--- src/rtl/div_rem_nb.sv ---
// div_rem_nb: iterative restoring N-bit divider (RISC-V DIV/DIVU/REM/REMU rules), valid/ready on both sides.
// Optional DIV_EARLY_OUT_EN: divide-by-zero and signed overflow bypass the iteration.
module div_rem_nb #(
    parameter int N = 32
) (
    input  logic         clk_i,
    input  logic         rst_i,
    input  logic         in_valid_i,
    output logic         in_ready_o,
    input  logic [N-1:0] a_i,
    input  logic [N-1:0] b_i,
    input  logic         signed_i,
    output logic         out_valid_o,
    input  logic         out_ready_i,
    output logic [N-1:0] quot_o,
    output logic [N-1:0] rem_o
);
    localparam int CW = $clog2(N);

    typedef enum logic [1:0] {IDLE, CALC, DONE} state_t;

    state_t         state_q, state_d;
    logic [N-1:0]   acc_q, acc_d;
    logic [N-1:0]   div_q, div_d;
    logic [N-1:0]   r_q, r_d;
    logic [N-1:0]   quot_q, quot_d;
    logic [N-1:0]   rem_q, rem_d;
    logic [CW-1:0]  cnt_q, cnt_d;
    logic           last_q, last_d;
    logic           negq_q, negq_d;
    logic           negr_q, negr_d;
    logic           out_valid_q, out_valid_d;
    logic [N-1:0]   a_mag, b_mag, r_sub;
    logic [N:0]     r_sh;
    logic           ge;

    always_comb begin
        a_mag       = (signed_i && a_i[N-1]) ? -a_i : a_i;
        b_mag       = (signed_i && b_i[N-1]) ? -b_i : b_i;
        r_sh        = {r_q, acc_q[N-1]};
        ge          = r_sh >= {1'b0, div_q};
        r_sub       = r_sh[N-1:0] - div_q;
        state_d     = state_q;
        acc_d       = acc_q;
        div_d       = div_q;
        r_d         = r_q;
        quot_d      = quot_q;
        rem_d       = rem_q;
        cnt_d       = cnt_q;
        last_d      = last_q;
        negq_d      = negq_q;
        negr_d      = negr_q;
        out_valid_d = out_valid_q;
        if (state_q == IDLE && in_valid_i) begin
            state_d = CALC;
            cnt_d   = CW'(N - 1);
            last_d  = 1'b0;
            acc_d   = a_mag;
            div_d   = b_mag;
            r_d     = '0;
            negq_d  = signed_i && (a_i[N-1] ^ b_i[N-1]) && (b_i != '0);
            negr_d  = signed_i && a_i[N-1];
`ifdef DIV_EARLY_OUT_EN
            // Special results are preloaded unsigned; the fix-up cycle then just registers them.
            if (b_i == '0 || (signed_i && a_i == {1'b1, {(N-1){1'b0}}} && b_i == '1)) begin
                last_d = 1'b1;
                acc_d  = (b_i == '0) ? '1 : {1'b1, {(N-1){1'b0}}};
                r_d    = (b_i == '0) ? a_i : '0;
                negq_d = 1'b0;
                negr_d = 1'b0;
            end
`endif
        end else if (state_q == CALC && !last_q) begin
            acc_d  = {acc_q[N-2:0], ge};
            r_d    = ge ? r_sub : r_sh[N-1:0];
            cnt_d  = cnt_q - CW'(1);
            last_d = cnt_q == '0;
        end else if (state_q == CALC) begin
            state_d     = DONE;
            out_valid_d = 1'b1;
            quot_d      = negq_q ? -acc_q : acc_q;
            rem_d       = negr_q ? -r_q : r_q;
        end else if (state_q == DONE && out_ready_i) begin
            state_d     = IDLE;
            out_valid_d = 1'b0;
        end
    end

    always_ff @(posedge clk_i or posedge rst_i) begin
        if (rst_i) begin
            state_q     <= IDLE;
            acc_q       <= '0;
            div_q       <= '0;
            r_q         <= '0;
            quot_q      <= '0;
            rem_q       <= '0;
            cnt_q       <= '0;
            last_q      <= 1'b0;
            negq_q      <= 1'b0;
            negr_q      <= 1'b0;
            out_valid_q <= 1'b0;
        end else begin
            state_q     <= state_d;
            acc_q       <= acc_d;
            div_q       <= div_d;
            r_q         <= r_d;
            quot_q      <= quot_d;
            rem_q       <= rem_d;
            cnt_q       <= cnt_d;
            last_q      <= last_d;
            negq_q      <= negq_d;
            negr_q      <= negr_d;
            out_valid_q <= out_valid_d;
        end
    end

    assign in_ready_o  = state_q == IDLE;
    assign out_valid_o = out_valid_q;
    assign quot_o      = quot_q;
    assign rem_o       = rem_q;
endmodule

--- config.mk ---
export PLATFORM = asap7
export DESIGN_NAME = div_rem_nb
export DESIGN_NICKNAME = d
export VERILOG_FILES = /design/src/rtl/div_rem_nb.sv
export SDC_FILE = /design/constraint.sdc
export NUM_CORES = 1
export LEC_CHECK = 0
export BUFFER_PORTS_ARGS = -buffer_cell BUFx3_ASAP7_75t_R
export CAP_MARGIN = 40
export CELL_PAD_IN_SITES_DETAIL_PLACEMENT = 0
export CELL_PAD_IN_SITES_GLOBAL_PLACEMENT = 2
export CORE_MARGIN = 1
export CORE_UTILIZATION = 40
export CORNER = TC
export DETAILED_ROUTE_END_ITERATION = 10
export PLACE_DENSITY_LB_ADDON = 0.1
export SLEW_MARGIN = 20
export SYNTH_ARGS = -nofsm -noshare
export SYNTH_HDL_FRONTEND = slang
export SYNTH_SLANG_ARGS = --single-unit
--- constraint.sdc ---
# times in ps, capacitances in fF
create_clock -name clk_i -period 630 [get_ports clk_i]
set_input_delay 126 -clock clk_i [delete_from_list [all_inputs] [get_ports clk_i]]
set_output_delay 126 -clock clk_i [all_outputs]
set_load 1 [all_outputs]
# Word level (Yosys, flattened, before mapping)

Cells that the tools add are included.
Widths: inputs -> output; s select.

Output and inout bits: 66
Memory bits (writable): 0
Bits in read-only memories: 0
Bits in latches: 0
Memories: 0
Register bits after elaboration: 171

Reductions and logical operators: 17
Multiply operators: 0
Equal/unequal tests: 3
Div/mod/pow operators: 0
Shifts and indexed selects: 0
Add/sub/neg operators: 6
Bitwise logic cells: 3
Order comparisons: 1
Multiplexer cells: 19

Operators by type and width:

| cell                | count |
|---|---|
| $mux 32             | 9 |
| $neg 32->32         | 4 |
| $ge 33x32->1        | 1 |
| $reduce_bool 32->1  | 1 |
| $sub 32x32->32      | 1 |
| $mux 5              | 2 |
| $mux 2              | 4 |
| $logic_and 1x1->1   | 7 |
| $reduce_and 3->1    | 2 |
| $logic_not 5->1     | 1 |
| $sub 5x1->5 const B | 1 |
| $mux 1              | 4 |
| $reduce_bool 2->1   | 2 |
| $reduce_bool 3->1   | 1 |
| $eq 2x1->1 const B  | 1 |
| $eq 2x2->1 const B  | 1 |
| $logic_not 2->1     | 1 |
| $ne 2x2->1 const B  | 1 |
| $not 1->1           | 2 |
| $reduce_and 2->1    | 1 |
| $logic_not 1->1     | 1 |
| $xor 1x1->1         | 1 |

# Longest topological paths before layout

Gate-level depths: netlist of the first run.

Word-level depth: 6
Depth in mapped cells: 12

# Worst setup path before layout of the first run

OpenSTA, ideal clock, no wires.

Kind: input to register
Start point: in a_i[3]
End point: reg acc_q[30]
Stages on the path: 10
Arrival: 569.7 ps
Path buffers: 0
Library setup time: 8.4 ps
Setup slack: 51.9 ps
Cell sequence: OR4x1 OR5x1 OR4x1 OR4x1 OR4x1 OR4x1 OR5x1 NAND2x1 XNOR2x2 AO21x2

Cells in the longest elaborated chain, start to end: 3

RTL lines:

| item                 | RTL line | source |
|---|---|---|
| start, declared      | 10       | `input logic [N-1:0] a_i,` |
| $neg 32->32          | 38       | `a_mag = (signed_i && a_i[N-1]) ? -a_i : a_i;` |
| $mux 32              | 38       |  |
| $mux 32              | 54       | `if (state_q == IDLE && in_valid_i) begin` |
| end signal, assigned | 92       | `acc_q <= '0;` |
| end signal, assigned | 104      | `acc_q <= acc_d;` |
| end, declared        | 23       | `logic [N-1:0] acc_q, acc_d;` |

Every way passes these cells.
A chain may end at the register's enable or synchronous reset.

# Worst setup path in the final report of the first run

Start point: in b_i[3]
End point: reg negq_q

Cells in the longest elaborated chain, start to end: 2

RTL lines:

| item                 | RTL line | source |
|---|---|---|
| start, declared      | 11       | `input logic [N-1:0] b_i,` |
| $reduce_bool 32->1   | 61       | `negq_d = signed_i && (a_i[N-1] ^ b_i[N-1]) && (b_i != '0);` |
| $logic_and 1x1->1    | 61       |  |
| end signal, assigned | 111      | `negq_q <= negq_d;` |
| end, declared        | 30       | `logic negq_q, negq_d;` |

Every way passes these cells.

==> run_summary.xml, run 1 <==
<?xml version="1.0" encoding="UTF-8"?>
<metrics>
  <group name="outcome">
    <metric name="outcome" unit="">finished clean</metric>
  </group>
  <group name="placement">
    <metric name="finalWeightedCongestion" unit="">0.593</metric>
    <metric name="numPortBuffers" unit="">134</metric>
    <metric name="dp.final_hpwl" unit="mm">3.36</metric>
  </group>
  <group name="cts">
    <metric name="tritoncts_buffer_count" unit="">17</metric>
    <metric name="h-tree-depth" unit="">4</metric>
    <metric name="tritoncts_clock_tree" unit="">built</metric>
    <metric name="clock_tree.buffer_depth" unit="">2</metric>
    <metric name="cts_setup_buffers" unit="">0</metric>
    <metric name="post_cts.resized_instances" unit="">0</metric>
    <metric name="clk-insertion-delay-late" unit="ps">84</metric>
    <metric name="post_cts_hold_buffer_count" unit="">0</metric>
    <metric name="clock_slew_at_reported_path_ffs" unit="ps">13</metric>
    <metric name="clkSinkCount" unit="">171</metric>
    <metric name="clk_root_buffer_cell" unit="">BUFx8_ASAP7_75t_R</metric>
  </group>
  <group name="pwr">
    <metric name="pwr_density_cell" unit="mW/mm²">13400</metric>
    <metric name="irDropWorstVdd" unit="µV">4450</metric>
    <metric name="power.leakage" unit="nW">157</metric>
    <metric name="p_total" unit="W">0.00291</metric>
  </group>
  <group name="timing">
    <metric name="maximum_frequency_from_static_timing_analysis" unit="MHz">1900</metric>
    <metric name="setup_repair_after_global_routing_missed_its_margin" unit="">no</metric>
    <metric name="timing_max_transition_violations_final" unit="">0</metric>
    <metric name="tightest_slew" unit="ps">233</metric>
    <metric name="clock-skew-final" unit="ps">8.59</metric>
    <metric name="finalCriticalPeriod" unit="ps">526</metric>
    <metric name="setup-tns-final" unit="ps">0</metric>
    <metric name="maxSlewHeadroom" unit="">0.272</metric>
    <metric name="post-route-period-util" unit="">0.834</metric>
    <metric name="final-setup-viol-count" unit="">0</metric>
    <metric name="hold_fails_final_rpt" unit="">0</metric>
  </group>
  <group name="logic_synthesis">
    <metric name="synth.avg_cell_area" unit="µm²">0.131</metric>
    <metric name="distinct_cell_type_count_of_the_synthesized_netlist" unit="">34</metric>
    <metric name="synth_area_leader_cell" unit="">DFFASRHQNx1_ASAP7_75t_R</metric>
    <metric name="post-synth-top-area-fraction" unit="">0.339</metric>
    <metric name="yosysWarningCount" unit="">1</metric>
    <metric name="gate_count_post_synth" unit="">1463</metric>
    <metric name="synth.yosys.seq_area_share" unit="">0.339</metric>
    <metric name="post_synth_main_area_contributors" unit="">DFFASRHQNx1_ASAP7_75t_R (34%), XNOR2x2_ASAP7_75t_R (10%), AO21x1_ASAP7_75t_R (8.3%)</metric>
    <metric name="post_synthesis_sequential_element_count" unit="">171</metric>
    <metric name="mappedNetlistArea" unit="µm²">191</metric>
  </group>
  <group name="worst_setup_path">
    <metric name="cp_cell_sequence" unit="">BUFx3 -&gt; OR5x1 -&gt; OR5x1 -&gt; OR5x1 -&gt; OR4x1 -&gt; OR5x1 -&gt; OR4x1 -&gt; AND3x1 -&gt; AO21x1 -&gt; AND3x1 -&gt; AO21x1</metric>
    <metric name="worstPathMaxFanout" unit="">6</metric>
    <metric name="crit_path_end_kind" unit="">flop</metric>
    <metric name="crit_path_max_incr_delay" unit="ps">69</metric>
    <metric name="crit_path_frequent_cell" unit="">OR5x1_ASAP7_75t_R</metric>
    <metric name="timing.setup.critical_path_class" unit="">in2reg</metric>
    <metric name="crit_arrival" unit="ps">593</metric>
    <metric name="crit-reg2reg-capture" unit="">quot_o[31]</metric>
    <metric name="crit_required" unit="ps">697</metric>
    <metric name="type_of_element_launching_the_critical_path" unit="">input port</metric>
    <metric name="worst_path_dominant_cell_family" unit="">simple AND/OR/NAND/NOR gates</metric>
    <metric name="regToRegSetupSlack" unit="ps">111</metric>
    <metric name="crit-reg2reg-launch" unit="">acc_q[1]</metric>
    <metric name="worst-path-buf-inv" unit="">1</metric>
    <metric name="cpMaxStageDelayCell" unit="">OR5x1_ASAP7_75t_R</metric>
    <metric name="worst-r2r-cell-count" unit="">10</metric>
  </group>
  <group name="drt">
    <metric name="drcViolationCount" unit="">0</metric>
    <metric name="m4_wirelength" unit="µm">272</metric>
    <metric name="m2Wirelength" unit="mm">1.94</metric>
    <metric name="detailed_route_wire_length" unit="mm">4.51</metric>
    <metric name="drtAntennaViolNets" unit="">0</metric>
    <metric name="detail_route.wl_per_cell" unit="µm">2.39</metric>
    <metric name="drtPass1Iterations" unit="">4</metric>
    <metric name="route.detailed.vias_per_inst" unit="">7.47</metric>
    <metric name="m3_length" unit="mm">2.16</metric>
    <metric name="first_iter_violations" unit="">231</metric>
    <metric name="vias" unit="">14100</metric>
  </group>
  <group name="global_routing">
    <metric name="grtUsageTotal" unit="">0.0972</metric>
    <metric name="grt_remaining_overflow" unit="">0</metric>
    <metric name="grt_pass1_vias" unit="">12800</metric>
    <metric name="grt_max_degree" unit="">67</metric>
    <metric name="grt_first_pass_wirelength" unit="mm">6.88</metric>
  </group>
  <group name="worst_hold_path">
    <metric name="worst_hold_startpoint" unit="">out_ready_i</metric>
    <metric name="hold-path-endpoint" unit="">state_q[1]</metric>
    <metric name="hp-class" unit="">in2reg</metric>
    <metric name="min_delay_path_depth" unit="">2</metric>
  </group>
  <group name="die">
    <metric name="start_util" unit="">0.405</metric>
    <metric name="overall_die_height" unit="µm">23.9</metric>
    <metric name="die_width" unit="µm">23.9</metric>
    <metric name="coreArea" unit="µm²">471</metric>
    <metric name="placementRows" unit="">80</metric>
    <metric name="floorplan.io_pins" unit="">135</metric>
    <metric name="floorplan.die_area" unit="µm²">569</metric>
  </group>
  <group name="layout">
    <metric name="finalNetCount" unit="">1785</metric>
    <metric name="final_core_util" unit="">0.461</metric>
    <metric name="area.growth.synth_to_final" unit="%">13.7</metric>
    <metric name="layout.cells.most_common" unit="">AO21x1_ASAP7_75t_R</metric>
    <metric name="layout_common_cells" unit="">AO21x1_ASAP7_75t_R (181), DFFASRHQNx1_ASAP7_75t_R (171), TIEHIx1_ASAP7_75t_R (171), INVx1_ASAP7_75t_R (158), BUFx3_ASAP7_75t_R (150)</metric>
    <metric name="drive_above_1_share" unit="">0.364</metric>
    <metric name="antennaDiodeCount" unit="">0</metric>
  </group>
  <group name="job">
    <metric name="max_cap_viol_count" unit="">0</metric>
  </group>
</metrics>
per-stage QoR:
step                      std cells  worst slack, ps  cell area (µm²)  hold slack [ps]
after floorplan                1633             37.9              198             58.5
after global placement         1856             29.9              210             61.3
after detailed placement       1856             27.8              210             60.7
after CTS                      1887              109              217             49.7
after global routing           1887             96.1              217             51.1
final                          1887              104              217             56.5
layer usage:
metal / track usage / vias up / part of all wire
M7: 0 / - / 0
M6: 0 / 0 / 0
M5: 0.0303 / 0 / 0.031
M4: 0.0208 / 113 / 0.060
M3: 0.189 / 574 / 0.48
M2: 0.237 / 8083 / 0.43
M1: - / 5322 / -
cell type report:
| class | instances | area [µm²] |
|---|---|---|
| fillers | 2621 | 254 |
| clock buffers | 27 | 6.74 |
| well taps | 160 | 4.67 |
| clock inverters | 4 | 0.321 |
| multi-input cells | 1042 | 113 |
| tie cells | 171 | 7.48 |
| inverters | 159 | 7.00 |
| flip-flops and latches | 171 | 64.8 |
| repair buffers | 153 | 13.6 |
sequential cells by signal, summed over array words and instances (netlist names):
name and flops:
negq_q 1, acc_q 32, quot_o 32, rem_o 32, div_q 32, out_valid_o 1, cnt_q 5, r_q 32
negr_q 1, state_q 2, last_q 1
power by group:
group	switching (W)	internal, W
Combinational	0.000808	0.000990
Sequential	0.000201	0.000549
Clock	0.000136	0.000223
Total	0.00115	0.00176
cell usage after synthesis (all sizes together):
library cell / count
AO221: 7
OA211: 38
NOR2: 9
AND2: 108
AOI211: 6
INV: 159
FA: 1
OAI22: 1
AO211: 2
XOR2: 38
BUF: 90
DFFASRHQN: 171
AOI22: 4
XNOR2: 123
AO21: 182
AOI21: 8
AOI221: 1
OA31: 6
OR3: 71
TIEHI: 1
AND4: 20
OAI21: 47
AO22: 17
AND5: 3
OR5: 6
AND3: 73
NAND2: 95
OA21: 72
OR4: 12
AO32: 35
NOR3: 1
MAJ: 20
OR2: 36
kinds of logic (layout without fill, tap and decap cells):
kind of cell | Yosys count | in the layout | share of synthesized area
and+or+nand+nor | 434 | 434 | 0.203
AOI/OAI and AO/OA | 426 | 426 | 0.237
buffers and inverters | 249 | 343 | 0.0708
DFF | 171 | 171 | 0.339
xor gates and xnor gates | 161 | 161 | 0.135
adders and majority gates | 21 | 21 | 0.0148
other | 1 | 171 | 0.000229
how the worst max path moves through the flow:
stage	cells past startpoint	slack, ps	endpoint	startpoint
3_5_place_dp	11	28	negq_q	b_i[3]
5_1_grt	10	96	quot_o[27]	acc_q[1]
6_report	11	104	negq_q	b_i[3]
4_1_cts	11	109	negq_q	b_i[3]
2_1_floorplan	1	38	acc_q[0]	rst_i
3_3_place_gp	11	30	negq_q	b_i[3]
Note: power is estimated with default switching activity, not from simulation.
==> run 2: changes to the inputs <==
--- a/config.mk
+++ b/config.mk
@@ -5,6 +5,7 @@
 export SDC_FILE = /design/constraint.sdc
 export NUM_CORES = 1
 export LEC_CHECK = 0
+export ABC_AREA = 1
 export BUFFER_PORTS_ARGS = -buffer_cell BUFx3_ASAP7_75t_R
 export CAP_MARGIN = 40
 export CELL_PAD_IN_SITES_DETAIL_PLACEMENT = 0
==> constraint.sdc (replaced) <==
# times in ps, capacitances in fF
create_clock -name clk_i -period 490 [get_ports clk_i]
set_input_delay 98 -clock clk_i [delete_from_list [all_inputs] [get_ports clk_i]]
set_output_delay 98 -clock clk_i [all_outputs]
set_load 1 [all_outputs]
==> run_summary.xml, run 2 <==
<?xml version="1.0" encoding="UTF-8"?>
<metrics>
  <group name="timing">
    <metric name="holdWs" unit="ps">34.1</metric>
    <metric name="setup-tns-final" unit="ps">0</metric>
    <metric name="post-route-worst-setup-slack" unit="ps">59.2</metric>
    <metric name="maxSlewHeadroom" unit="">0.241</metric>
    <metric name="post-route-period-util" unit="">0.879</metric>
    <metric name="clock-skew-final" unit="ps">8.01</metric>
    <metric name="hold_fails_final_rpt" unit="">0</metric>
    <metric name="timing_max_transition_violations_final" unit="">0</metric>
    <metric name="tightest_slew" unit="ps">243</metric>
    <metric name="maximum_frequency_from_static_timing_analysis" unit="MHz">2320</metric>
    <metric name="final-setup-viol-count" unit="">0</metric>
    <metric name="setup_repair_after_global_routing_missed_its_margin" unit="">no</metric>
    <metric name="finalCriticalPeriod" unit="ps">431</metric>
  </group>
  <group name="cts">
    <metric name="tritoncts_buffer_count" unit="">17</metric>
    <metric name="clkSinkCount" unit="">171</metric>
    <metric name="h-tree-depth" unit="">4</metric>
    <metric name="post_cts.resized_instances" unit="">0</metric>
    <metric name="clk_root_buffer_cell" unit="">BUFx8_ASAP7_75t_R</metric>
    <metric name="clock_tree.buffer_depth" unit="">2</metric>
    <metric name="tritoncts_clock_tree" unit="">built</metric>
    <metric name="clk-insertion-delay-late" unit="ps">83</metric>
    <metric name="post_cts_hold_buffer_count" unit="">0</metric>
    <metric name="cts_setup_buffers" unit="">0</metric>
    <metric name="clock_slew_at_reported_path_ffs" unit="ps">15</metric>
  </group>
  <group name="drt">
    <metric name="detail_route.wl_per_cell" unit="µm">2.39</metric>
    <metric name="drtPass1Iterations" unit="">4</metric>
    <metric name="m3_length" unit="mm">2.16</metric>
    <metric name="vias" unit="">15400</metric>
    <metric name="m2Wirelength" unit="mm">2.57</metric>
    <metric name="drtAntennaViolNets" unit="">0</metric>
    <metric name="detailed_route_wire_length" unit="mm">5.25</metric>
    <metric name="first_iter_violations" unit="">207</metric>
    <metric name="route.detailed.vias_per_inst" unit="">7.01</metric>
    <metric name="m4_wirelength" unit="µm">440</metric>
    <metric name="drcViolationCount" unit="">0</metric>
  </group>
  <group name="die">
    <metric name="placementRows" unit="">85</metric>
    <metric name="floorplan.io_pins" unit="">135</metric>
    <metric name="coreArea" unit="µm²">529</metric>
    <metric name="floorplan.die_area" unit="µm²">631</metric>
    <metric name="overall_die_height" unit="µm">25.1</metric>
    <metric name="die_width" unit="µm">25.1</metric>
    <metric name="start_util" unit="">0.404</metric>
  </group>
  <group name="layout">
    <metric name="finalNetCount" unit="">2087</metric>
    <metric name="final_design_area_no_fill" unit="µm²">244</metric>
    <metric name="drive_above_1_share" unit="">0.251</metric>
    <metric name="filler_cell_count_in_the_final_layout" unit="">2909</metric>
    <metric name="multi_input_comb_area" unit="µm²">132</metric>
    <metric name="layout_common_cells" unit="">INVx1_ASAP7_75t_R (255), NOR2x1_ASAP7_75t_R (225), DFFASRHQNx1_ASAP7_75t_R (171), TIEHIx1_ASAP7_75t_R (171)</metric>
    <metric name="ff_latch_area" unit="µm²">64.8</metric>
    <metric name="area.growth.synth_to_final" unit="%">14.1</metric>
    <metric name="antennaDiodeCount" unit="">0</metric>
    <metric name="layout.cells.most_common" unit="">INVx1_ASAP7_75t_R</metric>
  </group>
  <group name="global_routing">
    <metric name="grt_remaining_overflow" unit="">0</metric>
    <metric name="grt_max_degree" unit="">70</metric>
    <metric name="grtUsageTotal" unit="">0.101</metric>
    <metric name="grt_first_pass_wirelength" unit="mm">7.95</metric>
    <metric name="grt_pass1_vias" unit="">13600</metric>
  </group>
  <group name="job">
    <metric name="max_cap_viol_count" unit="">0</metric>
  </group>
  <group name="placement">
    <metric name="dp.final_hpwl" unit="mm">4.29</metric>
    <metric name="dpl_cell_area" unit="µm²">236</metric>
    <metric name="numPortBuffers" unit="">134</metric>
    <metric name="pre_cts_ws" unit="ps">70.1</metric>
    <metric name="finalWeightedCongestion" unit="">0.605</metric>
  </group>
  <group name="logic_synthesis">
    <metric name="yosysWarningCount" unit="">1</metric>
    <metric name="post-synth-top-area-fraction" unit="">0.303</metric>
    <metric name="synth_ff_type" unit="">DFFASRHQNx1_ASAP7_75t_R</metric>
    <metric name="post_synthesis_sequential_element_count" unit="">171</metric>
    <metric name="synth_area_leader_cell" unit="">DFFASRHQNx1_ASAP7_75t_R</metric>
    <metric name="synth.yosys.seq_area_share" unit="">0.303</metric>
    <metric name="synth_common_cells" unit="">INVx1_ASAP7_75t_R (257), NOR2x1_ASAP7_75t_R (225), DFFASRHQNx1_ASAP7_75t_R (171)</metric>
    <metric name="gate_count_post_synth" unit="">1725</metric>
    <metric name="synth.avg_cell_area" unit="µm²">0.124</metric>
    <metric name="post_synth_main_area_contributors" unit="">DFFASRHQNx1_ASAP7_75t_R (30%), NOR2x1_ASAP7_75t_R (9.2%), OAI21x1_ASAP7_75t_R (8.4%)</metric>
    <metric name="post-synth-top-count-cell" unit="">INVx1_ASAP7_75t_R</metric>
    <metric name="distinct_cell_type_count_of_the_synthesized_netlist" unit="">38</metric>
    <metric name="synth-async-reset-ratio" unit="">1.00</metric>
    <metric name="mappedNetlistArea" unit="µm²">214</metric>
  </group>
  <group name="pwr">
    <metric name="pwr_density_cell" unit="mW/mm²">18500</metric>
    <metric name="irDropWorstVdd" unit="µV">5130</metric>
    <metric name="p_total" unit="W">0.00452</metric>
    <metric name="power.leakage" unit="nW">169</metric>
  </group>
  <group name="worst_setup_path">
    <metric name="worst-r2r-cell-count" unit="">12</metric>
    <metric name="crit-reg2reg-capture" unit="">r_q[19]</metric>
    <metric name="worstPathMaxFanout" unit="">15</metric>
    <metric name="cp_cell_sequence" unit="">XNOR2x1 -&gt; NAND2x2 -&gt; NOR2x1 -&gt; AND2x2 -&gt; AND2x4 -&gt; INVx2 -&gt; OAI21x1 -&gt; INVx1 -&gt; NAND2x2 -&gt; BUFx6f -&gt; OAI21x1 -&gt; OAI21x1</metric>
    <metric name="crit_required" unit="ps">549</metric>
    <metric name="crit_path_end_kind" unit="">flop</metric>
    <metric name="timing.setup.critical_path_class" unit="">reg2reg</metric>
    <metric name="type_of_element_launching_the_critical_path" unit="">flop</metric>
    <metric name="regToRegSetupSlack" unit="ps">59</metric>
    <metric name="crit_path_max_incr_delay" unit="ps">86</metric>
    <metric name="worst_path_dominant_cell_family" unit="">simple AND/OR/NAND/NOR gates</metric>
    <metric name="crit_path_frequent_cell" unit="">OAI21x1_ASAP7_75t_R</metric>
    <metric name="crit-reg2reg-launch" unit="">r_q[18]</metric>
    <metric name="crit_arrival" unit="ps">490</metric>
    <metric name="worst-path-buf-inv" unit="">3</metric>
    <metric name="cpMaxStageDelayCell" unit="">DFFASRHQNx1_ASAP7_75t_R</metric>
  </group>
  <group name="outcome">
    <metric name="outcome" unit="">finished clean</metric>
  </group>
  <group name="worst_hold_path">
    <metric name="hp-class" unit="">in2async</metric>
  </group>
</metrics>
==> run 2: report_power, final <==
part	leakage [nW]	total, W	internal (W)	switching, W
Combinational	130	0.00310	0.00137	0.00173
Sequential	28.9	0.000958	0.000713	0.000245
Clock	10.6	0.000459	0.000262	0.000197
Total	169	0.00452	0.00235	0.00217
==> run 2: cell type report <==
type	count	share of cell area
clock buffer	20	0.0235
inverter	265	0.0483
sequential	171	0.266
multi-input combinational	1224	0.541
tie	171	0.0307
clock inverter	12	0.00783
tap	170	0.0203
timing repair buffer	167	0.0623
==> run 2: worst max path at each step <==
stage | cells after the start | slack, ps | endpoint | from
CTS | 12 | 69 | r_q[19] | r_q[18]
global route | 12 | 51 | r_q[19] | r_q[18]
detailed placement | 12 | 70 | r_q[19] | r_q[18]
global placement | 12 | 76 | r_q[19] | r_q[18]
floorplan | 10 | 122 | acc_q[24] | a_i[2]
finish | 12 | 59 | r_q[19] | r_q[18]
==> run 2: stage by stage <==
step           utilization  instances
6_report             0.461       2200
5_1_grt              0.461       2200
4_1_cts              0.461       2200
3_5_place_dp         0.446       2168
3_3_place_gp         0.446       2168
2_1_floorplan            -       1895
==> run 2: routing by layer <==
layer  vias up  global-route usage
M7           -                   0
M6           0                   0
M5           2              0.0188
M4          60              0.0292
M3         751               0.164
M2        8706               0.286
M1        5907                   -
==> run 2: worst reg2reg max path, stage by stage (launching register included) <==
cell and delay [ps]:
DFFASRHQNx1_ASAP7_75t_R 86, XNOR2x1_ASAP7_75t_R 52, NAND2x2_ASAP7_75t_R 21, NOR2x1_ASAP7_75t_R 23, AND2x2_ASAP7_75t_R 28, AND2x4_ASAP7_75t_R 21, INVx2_ASAP7_75t_R 7, OAI21x1_ASAP7_75t_R 16
INVx1_ASAP7_75t_R 17, NAND2x2_ASAP7_75t_R 44, BUFx6f_ASAP7_75t_R 52, OAI21x1_ASAP7_75t_R 21, OAI21x1_ASAP7_75t_R 19
==> run 2: cell families (layout without fill, tap and decap cells) <==
logic type,Yosys count,count (layout),synth area share
AOI/OAI and AO/OA,476,476,0.237
xor gates and xnor gates,148,148,0.112
adders and majority gates,6,6,0.00402
buffers and inverters,329,464,0.0793
DFF,171,171,0.303
other,1,171,0.000205
and+or+nand+nor,594,594,0.265
==> run 3: changes to the inputs <==
--- a/config.mk
+++ b/config.mk
@@ -5,7 +5,7 @@
 export SDC_FILE = /design/constraint.sdc
 export NUM_CORES = 1
 export LEC_CHECK = 0
-export ABC_AREA = 1
+export ABC_AREA = 0
 export BUFFER_PORTS_ARGS = -buffer_cell BUFx3_ASAP7_75t_R
 export CAP_MARGIN = 40
 export CELL_PAD_IN_SITES_DETAIL_PLACEMENT = 0
@@ -15,7 +15,6 @@
 export CORNER = TC
 export DETAILED_ROUTE_END_ITERATION = 10
 export PLACE_DENSITY_LB_ADDON = 0.1
-export SLEW_MARGIN = 20
 export SYNTH_ARGS = -nofsm -noshare
 export SYNTH_HDL_FRONTEND = slang
 export SYNTH_SLANG_ARGS = --single-unit
==> run_summary.xml, run 3 (synthesis results as in run 1) <==
<?xml version="1.0" encoding="UTF-8"?>
<metrics>
  <group name="worst_setup_path">
    <metric name="timing.setup.critical_path_class" unit="">reg2reg</metric>
    <metric name="type_of_element_launching_the_critical_path" unit="">flop</metric>
    <metric name="crit_required" unit="ps">563</metric>
    <metric name="worstPathMaxFanout" unit="">8</metric>
    <metric name="regToRegSetupSlack" unit="ps">18</metric>
    <metric name="crit_path_end_kind" unit="">flop</metric>
    <metric name="crit_arrival" unit="ps">545</metric>
  </group>
  <group name="placement">
    <metric name="finalWeightedCongestion" unit="">0.599</metric>
    <metric name="dpl_cell_area" unit="µm²">216</metric>
    <metric name="numPortBuffers" unit="">134</metric>
    <metric name="dp.final_hpwl" unit="mm">3.40</metric>
  </group>
  <group name="timing">
    <metric name="final-setup-viol-count" unit="">0</metric>
    <metric name="timing_max_transition_violations_final" unit="">0</metric>
    <metric name="maximum_frequency_from_static_timing_analysis" unit="MHz">2120</metric>
    <metric name="hold_fails_final_rpt" unit="">0</metric>
    <metric name="maxSlewHeadroom" unit="">0.334</metric>
    <metric name="finalCriticalPeriod" unit="ps">472</metric>
    <metric name="clock-skew-final" unit="ps">11.9</metric>
    <metric name="post-route-period-util" unit="">0.964</metric>
    <metric name="tightest_slew" unit="ps">213</metric>
    <metric name="setup_repair_after_global_routing_missed_its_margin" unit="">no</metric>
  </group>
  <group name="layout">
    <metric name="final_design_area_no_fill" unit="µm²">223</metric>
    <metric name="area.growth.synth_to_final" unit="%">16.9</metric>
    <metric name="layout_common_cells" unit="">BUFx3_ASAP7_75t_R (208), AO21x1_ASAP7_75t_R (181), DFFASRHQNx1_ASAP7_75t_R (171), TIEHIx1_ASAP7_75t_R (171), INVx1_ASAP7_75t_R (158)</metric>
    <metric name="drive_above_1_share" unit="">0.387</metric>
    <metric name="filler_cell_count_in_the_final_layout" unit="">2582</metric>
    <metric name="final_core_util" unit="">0.474</metric>
    <metric name="antennaDiodeCount" unit="">0</metric>
    <metric name="finalNetCount" unit="">1846</metric>
    <metric name="layout.cells.most_common" unit="">BUFx3_ASAP7_75t_R</metric>
  </group>
  <group name="cts">
    <metric name="clock_slew_at_reported_path_ffs" unit="ps">14</metric>
    <metric name="clk-insertion-delay-late" unit="ps">87</metric>
    <metric name="clock_tree.buffer_depth" unit="">2</metric>
    <metric name="tritoncts_clock_tree" unit="">built</metric>
    <metric name="post_cts_hold_buffer_count" unit="">0</metric>
    <metric name="h-tree-depth" unit="">4</metric>
    <metric name="clkSinkCount" unit="">171</metric>
    <metric name="tritoncts_buffer_count" unit="">17</metric>
    <metric name="clk_root_buffer_cell" unit="">BUFx8_ASAP7_75t_R</metric>
  </group>
  <group name="die">
    <metric name="start_util" unit="">0.405</metric>
    <metric name="overall_die_height" unit="µm">23.9</metric>
    <metric name="die_width" unit="µm">23.9</metric>
    <metric name="coreArea" unit="µm²">471</metric>
    <metric name="floorplan.die_area" unit="µm²">569</metric>
    <metric name="floorplan.io_pins" unit="">135</metric>
    <metric name="placementRows" unit="">80</metric>
  </group>
  <group name="outcome">
    <metric name="outcome" unit="">finished clean</metric>
  </group>
  <group name="global_routing">
    <metric name="grt_max_degree" unit="">88</metric>
    <metric name="grtUsageTotal" unit="">0.0994</metric>
    <metric name="grt_remaining_overflow" unit="">0</metric>
    <metric name="grt_pass1_vias" unit="">13100</metric>
    <metric name="grt_first_pass_wirelength" unit="mm">7.06</metric>
  </group>
  <group name="pwr">
    <metric name="pwr_density_cell" unit="mW/mm²">17100</metric>
    <metric name="power.leakage" unit="nW">166</metric>
    <metric name="irDropWorstVdd" unit="µV">5270</metric>
  </group>
  <group name="job">
    <metric name="max_cap_viol_count" unit="">0</metric>
  </group>
  <group name="drt">
    <metric name="first_iter_violations" unit="">304</metric>
    <metric name="drcViolationCount" unit="">0</metric>
    <metric name="detailed_route_wire_length" unit="mm">4.61</metric>
    <metric name="detail_route.wl_per_cell" unit="µm">2.36</metric>
    <metric name="top_layer_used" unit="">M5</metric>
    <metric name="route.detailed.vias_per_inst" unit="">7.34</metric>
    <metric name="vias" unit="">14300</metric>
    <metric name="m4_wirelength" unit="µm">310</metric>
    <metric name="drtPass1Iterations" unit="">4</metric>
    <metric name="m2Wirelength" unit="mm">1.97</metric>
    <metric name="m3_length" unit="mm">2.19</metric>
    <metric name="drtAntennaViolNets" unit="">0</metric>
  </group>
  <group name="worst_hold_path">
    <metric name="hp-class" unit="">in2reg</metric>
  </group>
</metrics>
-- run 3: cell types whose count changed in the layout (fill, tap and decap cells not counted), moves of 29 or more --
| cell | before | now |
|---|---|---|
| NOR2x1_ASAP7_75t_R | 225 | 9 |
| AOI21x1_ASAP7_75t_R | 87 | 8 |
| XOR2x2_ASAP7_75t_R | 96 | 38 |
| AND2x2_ASAP7_75t_R | 70 | 108 |
| BUFx3_ASAP7_75t_R | 157 | 208 |
| OR2x2_ASAP7_75t_R | 7 | 36 |
| AND3x1_ASAP7_75t_R | 36 | 72 |
| XNOR2x2_ASAP7_75t_R | 45 | 123 |
| OAI21x1_ASAP7_75t_R | 154 | 47 |
| AO21x1_ASAP7_75t_R | 151 | 181 |
| NAND2x1_ASAP7_75t_R | 157 | 95 |
| OR3x1_ASAP7_75t_R | 25 | 71 |
| OA211x2_ASAP7_75t_R | 0 | 38 |
| INVx1_ASAP7_75t_R | 255 | 158 |
-- run 3: timing repair --
action	CTS	global route
setup endpoints to repair	0	2
resized for setup	0	1
setup buffers	0	0
-- run 3: final cells by class --
cell class / count / area [µm²] / area share
multi-input combinational: 1042 / 113 / 0.505
tap: 160 / 4.67 / 0.0209
tie: 171 / 7.48 / 0.0335
clock buffer: 22 / 6.17 / 0.0276
clock inverter: 10 / 1.17 / 0.00523
timing repair buffer: 214 / 19.2 / 0.0862
sequential: 171 / 64.8 / 0.290
inverter: 159 / 7.01 / 0.0314
-- run 3: path summary, 6_finish.rpt --
check / cells after the start / to / start
setup / recovery: 10 / quot_o[31] / acc_q[4]
hold / removal: 2 / state_q[1] / out_ready_i
setup reg to reg: 10 / quot_o[31] / acc_q[4]
hold reg to reg: 1 / out_valid_o / out_valid_o
max in group asynchronous: 3 / div_q[27] / rst_i
min in group asynchronous: 2 / quot_o[8] / rst_i
-- run 3: worst max-delay path, cell delays in order (launching register included) --
cell and delay (ps):
DFFASRHQNx1_ASAP7_75t_R 65, AND5x1_ASAP7_75t_R 49, AND4x1_ASAP7_75t_R 46, AND3x1_ASAP7_75t_R 40, AND3x1_ASAP7_75t_R 39, AND3x2_ASAP7_75t_R 46
AND3x1_ASAP7_75t_R 37, AND4x1_ASAP7_75t_R 52, AO21x1_ASAP7_75t_R 26, XNOR2x2_ASAP7_75t_R 35, OA21x2_ASAP7_75t_R 23
-- run 3: report_power, final --
| group | internal (W) | total [W] | switching [W] |
|---|---|---|---|
| combinational | 0.00133 | 0.00245 | 0.00112 |
| clock | 0.000276 | 0.000466 | 0.000190 |
| sequential | 0.000705 | 0.000900 | 0.000195 |
-- run 3: metal layers --
metal,track usage,vias up
M1,-,5445
M2,0.240,8130
M3,0.194,603
M4,0.0263,118
M5,0.0274,0
M6,0,0
M7,0,-
-- run 3: through the flow --
stage | setup slack [ps] | power [W] | instances | hold WS [ps] | setup TNS [ps]
after floorplan | -31.4 | 0.00296 | 1633 | 58.5 | -113
after global placement | -56.8 | 0.00334 | 1916 | 61.0 | -300
after detailed placement | -54.3 | 0.00335 | 1916 | 62.2 | -297
after CTS | 9.32 | 0.00383 | 1948 | 21.8 | 0
after global routing | 8.16 | 0.00397 | 1949 | 21.1 | 0
final | 17.7 | 0.00381 | 1949 | 25.5 | 0
